`src/rtl/if_stage_if.sv`:
```
// ============================================================================
// Module   : if_stage_if
// Purpose  : Instruction-memory request/acknowledge bus between fetch and imem.
// Revision : 1.0 - initial release
// ============================================================================
`default_nettype none

interface if_stage_if #(
   parameter int ADDR_WIDTH = 30,
   parameter int DATA_WIDTH = 32
);
   logic                  imem_req;
   logic [ADDR_WIDTH-1:0] imem_addr;
   logic                  imem_ack;
   logic [DATA_WIDTH-1:0] imem_rd_data;

   modport master (
      output imem_req,
      output imem_addr,
      input  imem_ack,
      input  imem_rd_data
   );

   modport slave (
      input  imem_req,
      input  imem_addr,
      output imem_ack,
      output imem_rd_data
   );
endinterface

`default_nettype wire

```
`src/rtl/if_stage.sv`:
```
// ============================================================================
// Module   : if_stage
// Purpose  : Instruction fetch with PC, skid buffer and stallable/flushable
//            output register. Optional bus timeout via IF_BUS_TIMEOUT_EN.
// Revision : 1.0 - initial release
// ============================================================================
`default_nettype none

module if_stage #(
   parameter int                    ADDR_WIDTH   = 30,
   parameter int                    DATA_WIDTH   = 32,
   parameter logic [ADDR_WIDTH-1:0] RESET_VECTOR = '0,
`ifdef IF_BUS_TIMEOUT_EN
   parameter int                    TIMEOUT_CYCLES = 255,
`endif
   parameter logic [DATA_WIDTH-1:0] NOP_INSN     = '0
) (
   input  wire logic                  clk,
   input  wire logic                  reset,
   input  wire logic                  stall,
   input  wire logic                  flush,
   input  wire logic [ADDR_WIDTH-1:0] new_pc,
   input  wire logic                  br_taken,
   input  wire logic [ADDR_WIDTH-1:0] br_addr,
   if_stage_if.master                 imem,
   output logic      [ADDR_WIDTH-1:0] if_pc,
   output logic      [DATA_WIDTH-1:0] if_insn,
   output logic                       if_en,
`ifdef IF_BUS_TIMEOUT_EN
   output logic                       if_bus_err,
`endif
   output logic                       if_busy
);

   localparam logic [1:0] ST_FETCH = 2'd0;
   localparam logic [1:0] ST_DROP  = 2'd1;
   localparam logic [1:0] ST_FULL  = 2'd2;

   logic [1:0]            state;
   logic [1:0]            state_next;
   logic [ADDR_WIDTH-1:0] pc;
   logic [ADDR_WIDTH-1:0] drop_addr;
   logic [ADDR_WIDTH-1:0] buf_pc;
   logic [DATA_WIDTH-1:0] buf_insn;

   logic                  req;
   logic                  ack;
   logic                  busy;
   logic                  redirect;
   logic [ADDR_WIDTH-1:0] target;

   logic                  load_bubble;
   logic                  load_fetch;
   logic                  load_buf;
   logic                  skid_load;
   logic                  pc_advance;

   assign req      = (state != ST_FULL) & ~reset;
   assign ack      = req & imem.imem_ack;
   assign busy     = req & ~imem.imem_ack;
   assign redirect = flush | (br_taken & ~stall);
   assign target   = flush ? new_pc : br_addr;

   assign imem.imem_req  = req;
   // While dropping, the bus must keep presenting the address already in flight.
   assign imem.imem_addr = (state == ST_DROP) ? drop_addr : pc;
   assign if_busy        = busy;

   always_ff @(posedge clk) begin
      if (reset) state <= ST_FETCH;
      else       state <= state_next;
   end

   always_comb begin
      state_next = state;
      if (redirect) begin
         state_next = busy ? ST_DROP : ST_FETCH;
      end else begin
         case (state)
            ST_FETCH: if (ack && stall) state_next = ST_FULL;
            ST_DROP:  if (ack)          state_next = ST_FETCH;
            ST_FULL:  if (!stall)       state_next = ST_FETCH;
            default:                    state_next = ST_FETCH;
         endcase
      end
   end

   always_comb begin
      load_bubble = 1'b0;
      load_fetch  = 1'b0;
      load_buf    = 1'b0;
      skid_load   = 1'b0;
      pc_advance  = 1'b0;
      if (redirect) begin
         load_bubble = 1'b1;
      end else begin
         case (state)
            ST_FETCH: begin
               if (ack) begin
                  pc_advance = 1'b1;
                  skid_load  = stall;
                  load_fetch = ~stall;
               end else begin
                  load_bubble = ~stall;
               end
            end
            ST_DROP:  load_bubble = ~stall;
            ST_FULL:  load_buf    = ~stall;
            default:  load_bubble = 1'b1;
         endcase
      end
   end

   always_ff @(posedge clk) begin
      if (reset) begin
         pc        <= RESET_VECTOR;
         drop_addr <= '0;
         buf_pc    <= '0;
         buf_insn  <= '0;
         if_pc     <= RESET_VECTOR;
         if_insn   <= NOP_INSN;
         if_en     <= 1'b0;
      end else begin
         if (redirect)        pc <= target;
         else if (pc_advance) pc <= pc + 1'b1;

         if (state != ST_DROP) drop_addr <= pc;

         if (skid_load) begin
            buf_pc   <= pc;
            buf_insn <= imem.imem_rd_data;
         end

         if (load_bubble) begin
            if_insn <= NOP_INSN;
            if_en   <= 1'b0;
         end else if (load_fetch) begin
            if_pc   <= pc;
            if_insn <= imem.imem_rd_data;
            if_en   <= 1'b1;
         end else if (load_buf) begin
            if_pc   <= buf_pc;
            if_insn <= buf_insn;
            if_en   <= 1'b1;
         end
      end
   end

`ifdef IF_BUS_TIMEOUT_EN
   localparam logic [7:0] TIMEOUT_LAST = 8'(TIMEOUT_CYCLES - 1);

   logic [7:0] busy_cnt;

   // Counter saturates so the error cannot re-arm during one long stall.
   always_ff @(posedge clk) begin
      if (reset || !busy)         busy_cnt <= 8'd0;
      else if (busy_cnt != 8'hFF) busy_cnt <= busy_cnt + 8'd1;

      if (reset || flush)                      if_bus_err <= 1'b0;
      else if (busy && busy_cnt == TIMEOUT_LAST) if_bus_err <= 1'b1;
   end
`endif

endmodule

`default_nettype wire

```
`src/flat_wrapper.sv`:
```
// flat-port wrapper written by rule: the top's interface ports become plain ports
module if_stage_flat 
#(
   parameter int                    ADDR_WIDTH   = 30,
   parameter int                    DATA_WIDTH   = 32,
   parameter logic [ADDR_WIDTH-1:0] RESET_VECTOR = '0,

   parameter logic [DATA_WIDTH-1:0] NOP_INSN     = '0
)
  (clk, reset, stall, flush, new_pc, br_taken, br_addr, if_pc, if_insn, if_en, if_busy, imem_imem_req, imem_imem_addr, imem_imem_ack, imem_imem_rd_data);
  if_stage_if #(.ADDR_WIDTH(ADDR_WIDTH), .DATA_WIDTH(DATA_WIDTH)) imem_i ();
  input  wire logic clk;
  input  wire logic reset;
  input  wire logic stall;
  input  wire logic flush;
  input  wire logic [ADDR_WIDTH-1:0] new_pc;
  input  wire logic br_taken;
  input  wire logic [ADDR_WIDTH-1:0] br_addr;
  output logic      [ADDR_WIDTH-1:0] if_pc;
  output logic      [DATA_WIDTH-1:0] if_insn;
  output logic if_en;
  output logic if_busy;
  output wire logic [$bits(imem_i.imem_req)-1:0] imem_imem_req;
  output wire logic [$bits(imem_i.imem_addr)-1:0] imem_imem_addr;
  input wire logic [$bits(imem_i.imem_ack)-1:0] imem_imem_ack;
  input wire logic [$bits(imem_i.imem_rd_data)-1:0] imem_imem_rd_data;
  assign imem_imem_req = imem_i.imem_req;
  assign imem_imem_addr = imem_i.imem_addr;
  assign imem_i.imem_ack = imem_imem_ack;
  assign imem_i.imem_rd_data = imem_imem_rd_data;
  if_stage #(.ADDR_WIDTH(ADDR_WIDTH), .DATA_WIDTH(DATA_WIDTH), .RESET_VECTOR(RESET_VECTOR), .NOP_INSN(NOP_INSN)) u_core (.clk(clk), .reset(reset), .stall(stall), .flush(flush), .new_pc(new_pc), .br_taken(br_taken), .br_addr(br_addr), .imem(imem_i), .if_pc(if_pc), .if_insn(if_insn), .if_en(if_en), .if_busy(if_busy));
endmodule
```
`config.mk`:
```
export PLATFORM = asap7
export DESIGN_NAME = if_stage_flat
export DESIGN_NICKNAME = d
export VERILOG_FILES = /design/src/rtl/if_stage_if.sv /design/src/rtl/if_stage.sv /design/src/flat_wrapper.sv
export SDC_FILE = /design/constraint.sdc
export NUM_CORES = 1
export LEC_CHECK = 0
export BUFFER_PORTS_ARGS = -buffer_cell BUFx2_ASAP7_75t_R
export CORE_MARGIN = 1.5
export CORE_UTILIZATION = 50
export CORNER = WC
export CTS_CLUSTER_DIAMETER = 5
export CTS_CLUSTER_SIZE = 40
export DETAILED_ROUTE_END_ITERATION = 8
export HOLD_SLACK_MARGIN = 15.0
export PLACE_DENSITY = 0.74
export SLEW_MARGIN = 0
export SYNTH_ARGS = -nofsm -noshare
export SYNTH_HDL_FRONTEND = slang
export SYNTH_SLANG_ARGS = --single-unit
```
`constraint.sdc`:
```
# times in ps, capacitances in fF
create_clock -name clk -period 625 [get_ports clk]
set_clock_uncertainty 10 [all_clocks]
set_input_delay 125 -clock clk [delete_from_list [all_inputs] [get_ports clk]]
set_output_delay 125 -clock clk [all_outputs]
set_load 1 [all_outputs]
```
==> results of run 1 <==
layout by cell type, fill, tap and decap left out, types with 4 or more instances in the layout:
cell,Yosys,routed
AO32x1,7,7
AND3x1,48,48
NOR2x1,42,42
INVx1,144,143
BUFx6f,3,5
DFFHQNx1,187,185
BUFx10,0,16
BUFx5,0,4
INVx5,0,4
OA211x2,75,75
OAI21x1,14,14
AND2x2,46,46
AO22x1,4,4
AO21x1,18,18
AND4x1,8,8
OR5x1,7,7
OAI22x1,32,32
OA22x2,40,40
OR4x1,9,9
OR3x1,32,32
OR2x2,46,46
OA21x2,36,36
NAND2x1,74,74
BUFx24,0,4
BUFx2,159,208
AO221x1,14,14
AOI21x1,72,72
worst register-to-register path, delay by kind of cell (launching register included):
family / cells / stage delay [ps]
simple gates: 3 / 311
compound gates: 2 / 77
flops: 1 / 83
worst max path at each step:
stage | from | endpoint | slack (ps) | depth (start not counted)
floorplan | reset | u_core.pc[25] | 122 | 8
global placement | flush | u_core.pc[21] | 80 | 6
detailed placement | flush | u_core.pc[21] | 72 | 6
CTS | u_core.state[0] | imem_imem_addr[5] | 0.0002 | 5
global route | u_core.state[0] | imem_imem_addr[18] | 3 | 5
finish | u_core.state[0] | imem_imem_addr[22] | 21 | 5
power breakdown:
group / internal, µW / switching (µW)
logic: 42.0 / 43.1
clock network: 150 / 119
registers: 294 / 12.7
layer usage:
layer  share of wire  wire [µm]  up-vias
M1                 -          -     3964
M2              0.41       1306     5439
M3              0.44       1414      692
M4              0.12        373      108
M5             0.028         90        2
M6           0.00094          3        0
M7                 0          0        -
per-stage QoR:
step	hold WS (ps)	setup WS, ps	utilization	std cells	power (µW)
final	24.36	20.52	0.5618	1358	662.4
after global routing	17.85	3.360	0.5618	1358	678.0
after CTS	17.73	0.0001665	0.5613	1357	663.9
after detailed placement	87.61	71.72	0.5344	1325	403.1
after global placement	87.26	79.99	0.5344	1325	402.6
after floorplan	88.40	122.1	-	1153	383.3
cell usage after synthesis, drive strengths merged, types with 36 or more instances:
| master | instances |
|---|---|
| OA22 | 40 |
| INV | 146 |
| BUF | 172 |
| AND3 | 48 |
| OA21 | 36 |
| DFFHQN | 187 |
| NAND2 | 74 |
| NOR2 | 43 |
| AND2 | 46 |
| OR2 | 46 |
| OA211 | 75 |
| AOI21 | 72 |
timing repair:
| action | in CTS | in global routing |
|---|---|---|
| resized for setup | 1 | 5 |
| setup endpoints to repair | 31 | 31 |
| pin swaps | 0 | 0 |
| setup buffers | 0 | 0 |
| hold buffers | 0 | 1 |
| hold endpoints to repair | 0 | 1 |
| cloned | 0 | 0 |
sequential cells by signal (all words and copies together), names as in the netlist:
name	cells
u_core.state	2
u_core.drop_addr	30
u_core.buf_insn	32
u_core.pc	30
u_core.buf_pc	30
u_core.if_en	1
u_core.if_pc	30
u_core.if_insn	32
area by class of cell:
class	count	area (µm²)	share of cell area
inverters	146	6.459	0.04063
flip-flops and latches	187	54.56	0.3432
multi-input cells	648	69.97	0.4402
clock buffers	22	5.190	0.03265
repair buffers	221	16.77	0.1055
well taps	124	3.616	0.02275
clock inverters	10	2.391	0.01504
logic make-up (layout without fill, tap and decap cells):
| family | count (synthesis) | count (layout) | share of synthesized area |
|---|---|---|---|
| AO/OA/AOI/OAI | 324 | 324 | 0.2813 |
| XOR/XNOR | 5 | 5 | 0.005676 |
| adder cells (fa/ha/maj) | 1 | 1 | 0.0009122 |
| buffers and inverters | 318 | 399 | 0.1345 |
| flip-flops | 187 | 187 | 0.3791 |
| AND/OR/NAND/NOR | 318 | 318 | 0.1986 |
==> results.md, run 1 <==
* Syn nets at 1,251
* Die area at 398.4 µm²
* Placed inst area at 151.2 µm²
* CP Buf/Inv Count at 3
* Core Region at 282.9 µm²
* Grt M2 use at 0.2326
* Max rail drop VDD at 1.869 mV
* Gpl congestion at 0.5671
* CTS max path bufs at 2
* F_max at 1.654 GHz
* LEAKAGE at 2.043 µW
* Drt first pass iters at 4
* Hold path depth at 3
* Clock Latency Late Sink at 129 ps
* Worst-path fanout max at 30
* Starting density of the core at 0.5084
* Worst reg-to-reg setup slack at 119 ps
* Cells after Synth at 1,153
* Critical path's slowest cell: DFFHQNx2
* DPL Wire Length at 2.265 mm
* All-Layer GR Usage at 0.09483
* Gr busiest metal: M2
* Share of cells above drive strength 1 at 0.4165
* Synth-to-layout area growth at 10.50%
* Worst setup EP type: output port
* First-pass GRT wire length at 4.962 mm
* GRT overflow at 0
* Setup tns final at 0 ps
* Ys flop type: DFFHQNx1
* H-tree levels at 4
* Die H at 19.96 µm
* Post-layout nets at 1,319
* Yosys reg bits at 187
* Share of the synthesized area in the top cell type at 0.3791
* Netlist cell types at 38
* Chip width at 19.96 µm
* Final period utilization at 0.9672
* Crit-path max cell delay at 112 ps
* Global-route M4 utilization at 0.04124
* Clk slew on worst S/H paths at 28 ps
* Seq/Total Area, Yosys at 0.3791
* Reg-to-Reg Start: u_core.pc[3]
* Syn Area/Cell at 0.1248 µm²
* Min-Delay Path Class: input port to register
* Final setup violation count at 0
* Grt M3 use at 0.1723
* CTS tree: built
* Max-slew violations at 0
* Pwr/cell area at 4167 mW/mm²
* Cell Chain, Critical Path: INVx2 -> NAND2x1 -> BUFx4 -> AOI21x1 -> BUFx2
* Ranking of synthesized cells by area: DFFHQNx1 38%, BUFx2 8.1%, OA211x2 6.1%
* Post-Syn Area at 143.8 µm²
* R2r endpoint: u_core.pc[20]
* Vias in the first global route at 9,141
* Final Hold Fails at 0
* Unrepaired setup endpoints after global routing: false
* Minimum clock period at 604.5 ps
* Synth area leader: DFFHQNx1
* Synthesis Warnings at 1
* Worst-margin pin slew at 222.2 ps
* Routed vias at 10.21k
* Hold path endpoint: u_core.state[0]
* Num ports at 193
* Design area at 159.0 µm²
* Status: completed
* Max Cap Viol at 0
* Total clock sinks at 187
* Slew margin rel. at 0.3055
* Post-DRT Antenna Nets at 0
* Fillers at 1,457
* Largest net degree at the start of global routing at 101
* N_diodes at 0
* WL/cell at 2.348 µm
* Hold Crit Start: imem_imem_ack
* Routed WL at 3.189 mm
* Drt drc at 0
* Arrival @ worst endpoint at 469 ps
* First DRT Iteration DRCs at 299
* Setup CP Type: register to output port
* Clock Tree Root: BUFx4
* Critical path data required time at 490 ps
* Crit path max-delay family: buffers and inverters
* CTS buffer count at 17
* IO buf count at 192
* Asr flop ratio synth at 0
* Worst setup SP type: register
* Row cnt at 62
* R2R depth at 5
* Vias per std cell at 7.515
(Power assumes the default switching activity.)
==> inputs of run 2 (changes only) <==
Settings changed: CTS_BUF_LIST set to BUFx4_ASAP7_75t_R BUFx8_ASAP7_75t_R.
==> run 2 against run 1 <==
Against the previous run:
- first-iteration DRC count is 11% lower
- utilization is 0.68 points lower
- critical path depth stayed put
- clock power is 26% lower
- cell count hardly changed
- hold slack better by 2.8 ps
- critical path type unchanged
- largest power group unchanged
- highest routed layer unchanged
==> results.md, run 2 (synthesis results as in run 1) <==
* Critical path's slowest cell: DFFHQNx2
* Seq pwr share at 0.517 (+0.053)
* Arrival @ worst endpoint at 463 ps (-7 ps)
* Die area at 398.4 µm² (unchanged)
* Post-DRT Antenna Nets at 0 (unchanged)
* # placed instances at 1,325 (unchanged)
* Share of cells above drive strength 1 at 0.4161 (-0.0004732)
* Hold Slack at 27.12 ps (+2.753 ps)
* Final Hold Fails at 0 (unchanged)
* LEAKAGE at 1.994 µW (-2.4%)
* Vias in the first global route at 9,085 (-0.61%)
* Max Cap Viol at 0 (unchanged)
* Routed wl M4 at 364 µm (-2.4%)
* Die H at 19.96 µm (unchanged)
* Status: completed
* CTS max path bufs at 2 (unchanged)
* Worst setup EP type: output port
* Core Region at 282.9 µm² (unchanged)
* Pwr Total at 592.5 µW (-11%)
* Post-layout nets at 1,318 (-0.076%)
* WL/cell at 2.339 µm (-0.40%)
* WL M2 at 1.305 mm (about the same)
* Comb power frac at 0.146 (+0.015)
* Critical path data required time at 490 ps (about the same)
* Setup Fix Bufs, Post-CTS at 0 (unchanged)
* N_diodes at 0 (unchanged)
* Minimum clock period at 597.9 ps (-6.610 ps)
* Most frequent cells in the layout: 206 x BUFx2, 185 x DFFHQNx1, 143 x INVx1
* Chip width at 19.96 µm (unchanged)
* Setup tns final at 0 ps (unchanged)
* Clock Latency Late Sink at 123 ps (-6 ps)
* Routed vias at 10.13k (-0.75%)
* Leading registers by flop count: u_core.buf_insn (32), u_core.if_insn (32)
* Worst setup SP type: register
* Vias per std cell at 7.464 (-0.68%)
* Total clock sinks at 187 (unchanged)
* Row cnt at 62 (unchanged)
* Starting density of the core at 0.5084 (unchanged)
* Setup CP Type: register to output port
* Worst-margin pin slew at 221.4 ps (-0.8030 ps)
* CP Buf/Inv Count at 3 (unchanged)
* Routed WL at 3.174 mm (-0.47%)
* Reg-to-Reg Start: u_core.pc[3]
* Pwr/cell area at 3773 mW/mm² (-9.5%)
* Sw Pwr at 169.7 µW (-2.7%)
* First DRT Iteration DRCs at 265 (-11%)
* CTS tree: built
* Final setup violation count at 0 (unchanged)
* Largest net degree at the start of global routing at 101 (unchanged)
* Final core occ at 0.5550 (-0.006750)
* Cts hold-fix bufs at 0 (unchanged)
* DR WL M3 at 1.414 mm (unchanged)
* Fillers at 1,471 (+0.96%)
* H-tree levels at 4 (unchanged)
* R2R depth at 5 (unchanged)
* Crit-path max cell delay at 113 ps (about the same)
* Num ports at 193 (unchanged)
* Final Non-Filler Cells at 1,357 (-0.074%)
* Switching Share at 0.2864 (+0.02322)
* Final period utilization at 0.9566 (-0.01058)
* Unrepaired setup endpoints after global routing: false
* Worst-path fanout max at 30 (unchanged)
* Max rail drop VDD at 1.767 mV (-5.4%)
* Gpl congestion at 0.5671 (unchanged)
* Worst reg-to-reg setup slack at 121 ps (+2 ps)
* Crit path to: imem_imem_addr[22]
* Worst Setup SP: u_core.state[0]
* Internal power at 420.8 µW (-13%)
* Synth-to-layout area growth at 9.173%
* Max-slew violations at 0 (unchanged)
* Commonest non-fill, non-tap cell in the layout: BUFx2
* Clk slew on worst S/H paths at 32 ps (+4 ps)
* DPL Wire Length at 2.265 mm (unchanged)
* Min-Delay Path Class: input port to register
* Crit path max-delay family: buffers and inverters
* Cell Chain, Critical Path: INVx2 -> NAND2x1 -> BUFx4 -> AOI21x1 -> BUFx2
* Drt drc at 0 (unchanged)
* All-Layer GR Usage at 0.09434 (-0.0004900)
* Clock Tree Root: BUFx4
* Drt first pass iters at 4 (unchanged)
* First-pass GRT wire length at 4.936 mm (-0.52%)
* IO buf count at 192 (unchanged)
* CTS buffer count at 17 (unchanged)
* F_max at 1.673 GHz (+1.1%)
* Worst path depth at 5 (unchanged)
* Clock share of power at 0.337 (-0.069)
* Slew margin rel. at 0.3080 (+0.002510)
* R2r endpoint: u_core.pc[20]
* GRT overflow at 0 (unchanged)
-- run 2: cell types whose count changed in the layout (fill, tap and decap cells not counted) --
cell,before,now
BUFx8,0,16
BUFx4,2,3
INVx4,1,5
BUFx2,208,206
BUFx24,4,0
BUFx10,16,0
-- run 2: layout make-up --
class | instances | area (µm²) | share of cell area
multi-input cells | 648 | 69.97 | 0.4455
repair buffers | 220 | 16.69 | 0.1063
clock inverters | 14 | 2.741 | 0.01745
inverters | 146 | 6.459 | 0.04113
flip-flops and latches | 187 | 54.56 | 0.3474
well taps | 124 | 3.616 | 0.02302
clock buffers | 18 | 3.003 | 0.01913
-- run 2: timing repair --
item | 4_1_cts | 5_1_grt
pin swaps | 0 | 0
resized for setup | 1 | 5
setup endpoints to repair | 31 | 31
-- run 2: worst min path at each step --
stage | start | end | slack, ps | depth (start not counted)
final | reset | u_core.pc[14] | 27 | 2
after global routing | reset | u_core.pc[14] | 20 | 2
after CTS | reset | u_core.pc[14] | 24 | 2
after detailed placement | u_core.if_en | u_core.if_en | 88 | 3
after global placement | u_core.if_en | u_core.if_en | 87 | 3
after floorplan | u_core.if_insn[0] | u_core.if_insn[0] | 88 | 2
-- run 2: power by group through the flow --
stage / Combinational (µW) / Clock [µW] / Sequential, µW
floorplan: 73.7 / 0 / 310
global placement: 85.8 / 0 / 317
detailed placement: 86.2 / 0 / 317
CTS: 86.6 / 202 / 306
global route: 91.0 / 210 / 307
finish: 86.4 / 200 / 307
-- run 2: stage by stage --
| stage | instance area, µm² | setup WS (ps) |
|---|---|---|
| finish | 157.0 | 27.13 |
| global route | 157.0 | 8.111 |
| CTS | 157.0 | 5.452 |
| detailed placement | 151.2 | 71.72 |
| global placement | 151.2 | 79.99 |
| floorplan | 143.8 | 122.1 |
-- run 2: metal layers --
layer | vias up | share of wire | global-route usage
M7 | - | 0 | 0
M2 | 5397 | 0.41 | 0.2343
M6 | 0 | 0.00095 | 0
M1 | 3962 | - | -
M5 | 2 | 0.027 | 0.02024
M4 | 101 | 0.11 | 0.03894
M3 | 666 | 0.45 | 0.1697
==> inputs of run 3 (changes only) <==
Clock period 625 ps to 580 ps, I/O delays scaled along.
==> run 3 against run 2 <==
Against the previous run:
- total power rose by 8.5%
- first-iteration DRC count up 23%
- sequential power is 6.5% higher
- sequential share of layout area is 0.21 points lower
- hold slack lost 5.4 ps
- via count increased by 1.4%
- global-route usage about the same
- register-to-register slack worse by 61 ps
- setup slack lost 7.3 ps
- clock power is 8% higher
- clock-buffer cell count up 2
- critical endpoint is now imem_imem_addr[5]
==> results.md, run 3 (synthesis results as in run 1) <==
* Post-layout nets at 1,335 (+1.3%)
* Comb power frac at 0.154 (+0.008)
* Internal power at 462.7 µW (+10%)
* Vias per std cell at 7.474 (+0.14%)
* Switching Share at 0.2767 (-0.009675)
* GRT overflow at 0 (unchanged)
* Final setup violation count at 0 (unchanged)
* Setup tns final at 0 ps (unchanged)
* Worst setup EP type: output port
* Gpl congestion at 0.5904 (+4.1%)
* Critical path data required time at 454 ps (-36 ps)
* Cts hold-fix bufs at 0 (unchanged)
* Starting density of the core at 0.5084 (unchanged)
* Commonest non-fill, non-tap cell in the layout: BUFx2
* Clock Latency Late Sink at 120 ps (-3 ps)
* Pwr/cell area at 4068 mW/mm² (+7.8%)
* Core Region at 282.9 µm² (unchanged)
* Max-slew violations at 0 (unchanged)
* Clk slew on worst S/H paths at 31 ps (about the same)
* Chip width at 19.96 µm (unchanged)
* Final core occ at 0.5582 (+0.003194)
* First-pass GRT wire length at 4.952 mm (+0.32%)
* Minimum clock period at 560.2 ps
* DPL Wire Length at 2.298 mm (+1.5%)
* All-Layer GR Usage at 0.09431 (about the same)
* Synth-to-layout area growth at 9.801%
* Final period utilization at 0.9658
* Final Non-Filler Cells at 1,374 (+1.3%)
* Status: completed
* Drt first pass iters at 4 (unchanged)
* CTS max path bufs at 2 (unchanged)
* Placed inst area at 152.3 µm² (+0.74%)
* LEAKAGE at 2.011 µW (+0.88%)
* Post-DRT Antenna Nets at 0 (unchanged)
* Die area at 398.4 µm² (unchanged)
* Arrival @ worst endpoint at 434 ps (-29 ps)
* Worst-margin pin slew at 214.9 ps (-6.497 ps)
* N_diodes at 0 (unchanged)
* Row cnt at 62 (unchanged)
* WL/cell at 2.318 µm (-0.89%)
* First DRT Iteration DRCs at 326 (+23%)
* IO buf count at 192 (unchanged)
* Largest net degree at the start of global routing at 90 (-11%)
* Final Hold Fails at 0 (unchanged)
* Slew margin rel. at 0.3283 (+0.02030)
* Most frequent cells in the layout: 224 x BUFx2, 186 x DFFHQNx1, 143 x INVx1
* CTS buffer count at 17 (unchanged)
* Max Cap Viol at 0 (unchanged)
* Clock share of power at 0.337 (about the same)
* Share of cells above drive strength 1 at 0.4232 (+0.007142)
* # placed instances at 1,341 (+1.2%)
* Sw Pwr at 177.8 µW (+4.8%)
* Max rail drop VDD at 1.832 mV (+3.7%)
* Total clock sinks at 187 (unchanged)
* Routed WL at 3.185 mm (+0.35%)
* Vias in the first global route at 9,203 (+1.3%)
* Seq pwr share at 0.508 (-0.009)
* Clock Tree Root: BUFx4
* Drt drc at 0 (unchanged)
* Die H at 19.96 µm (unchanged)
* Min-Delay Path Class: input port to register
* F_max at 1.785 GHz
* Design area at 157.9 µm² (+0.58%)
* CTS tree: built
* Worst setup SP type: register
* Unrepaired setup endpoints after global routing: false
* Routed vias at 10.27k (+1.4%)
* Num ports at 193 (unchanged)
* Setup CP Type: register to output port
* Leading registers by flop count: u_core.buf_insn (32), u_core.if_insn (32)
* H-tree levels at 4 (unchanged)
* Worst-path fanout max at 30 (unchanged)
run 3: cell count changes in the layout (fill, tap and decap cells not counted), sizes merged:
cell / previous run / this run
BUF: 238 / 257
CKINVDC: 6 / 4
run 3: power groups by stage:
stage	logic [µW]	registers (µW)	clock network, µW
finish	99.0	327	217
global route	104	327	227
CTS	99.1	327	218
detailed placement	98.5	338	0
global placement	97.8	338	0
floorplan	79.3	334	0
run 3: metrics by stage:
stage / setup slack [ps] / power, µW / hold WS [ps]
global route: 3.053 / 658.7 / 16.29
detailed placement: 33.45 / 436.3 / 86.74
global placement: 39.65 / 435.6 / 87.00
floorplan: 86.07 / 412.9 / 88.40
finish: 19.82 / 642.5 / 21.70
CTS: 8.012 / 643.6 / 18.74
run 3: final cells by class:
class	count	area, µm²
Tap cell	124	3.616
Multi-Input combinational cell	648	69.97
Clock inverter	12	2.012
Inverter	146	6.459
Timing Repair Buffer	237	17.92
Clock buffer	20	3.426
Fill cell	1483	125.0
Sequential cell	187	54.54
run 3: worst max-delay path: stages (launching register included):
cell and delay (ps):
DFFHQNx2 122, NAND2x1 34, BUFx5 75, AOI21x1 34, BUFx2 39
run 3: what timing repair did:
action	CTS	global route
cloned	0	0
endpoints found under the hold margin	0	0
endpoints found under the setup margin	32	31
setup buffers	1	0
resized for setup	4	4
run 3: path summary, 6_finish.rpt:
check | start | endpoint | slack, ps | cells after the start
worst min-delay path | reset | u_core.pc[14] | 22 | 2
worst min register to register | u_core.buf_insn[27] | u_core.if_insn[27] | 84 | 2
worst max register to register | u_core.state[0] | u_core.pc[21] | 60 | 6
worst max-delay path | u_core.state[1] | imem_imem_addr[5] | 20 | 4
run 3: per-layer routing:
metal | part of all wire | wire length, µm | up-vias | track usage
M1 | - | - | 3996 | -
M2 | 0.41 | 1313 | 5510 | 0.2358
M3 | 0.44 | 1408 | 665 | 0.1695
M4 | 0.11 | 357 | 96 | 0.03338
M5 | 0.032 | 101 | 2 | 0.02453
M6 | 0.00094 | 3 | 0 | 0
M7 | 0 | 0 | - | 0
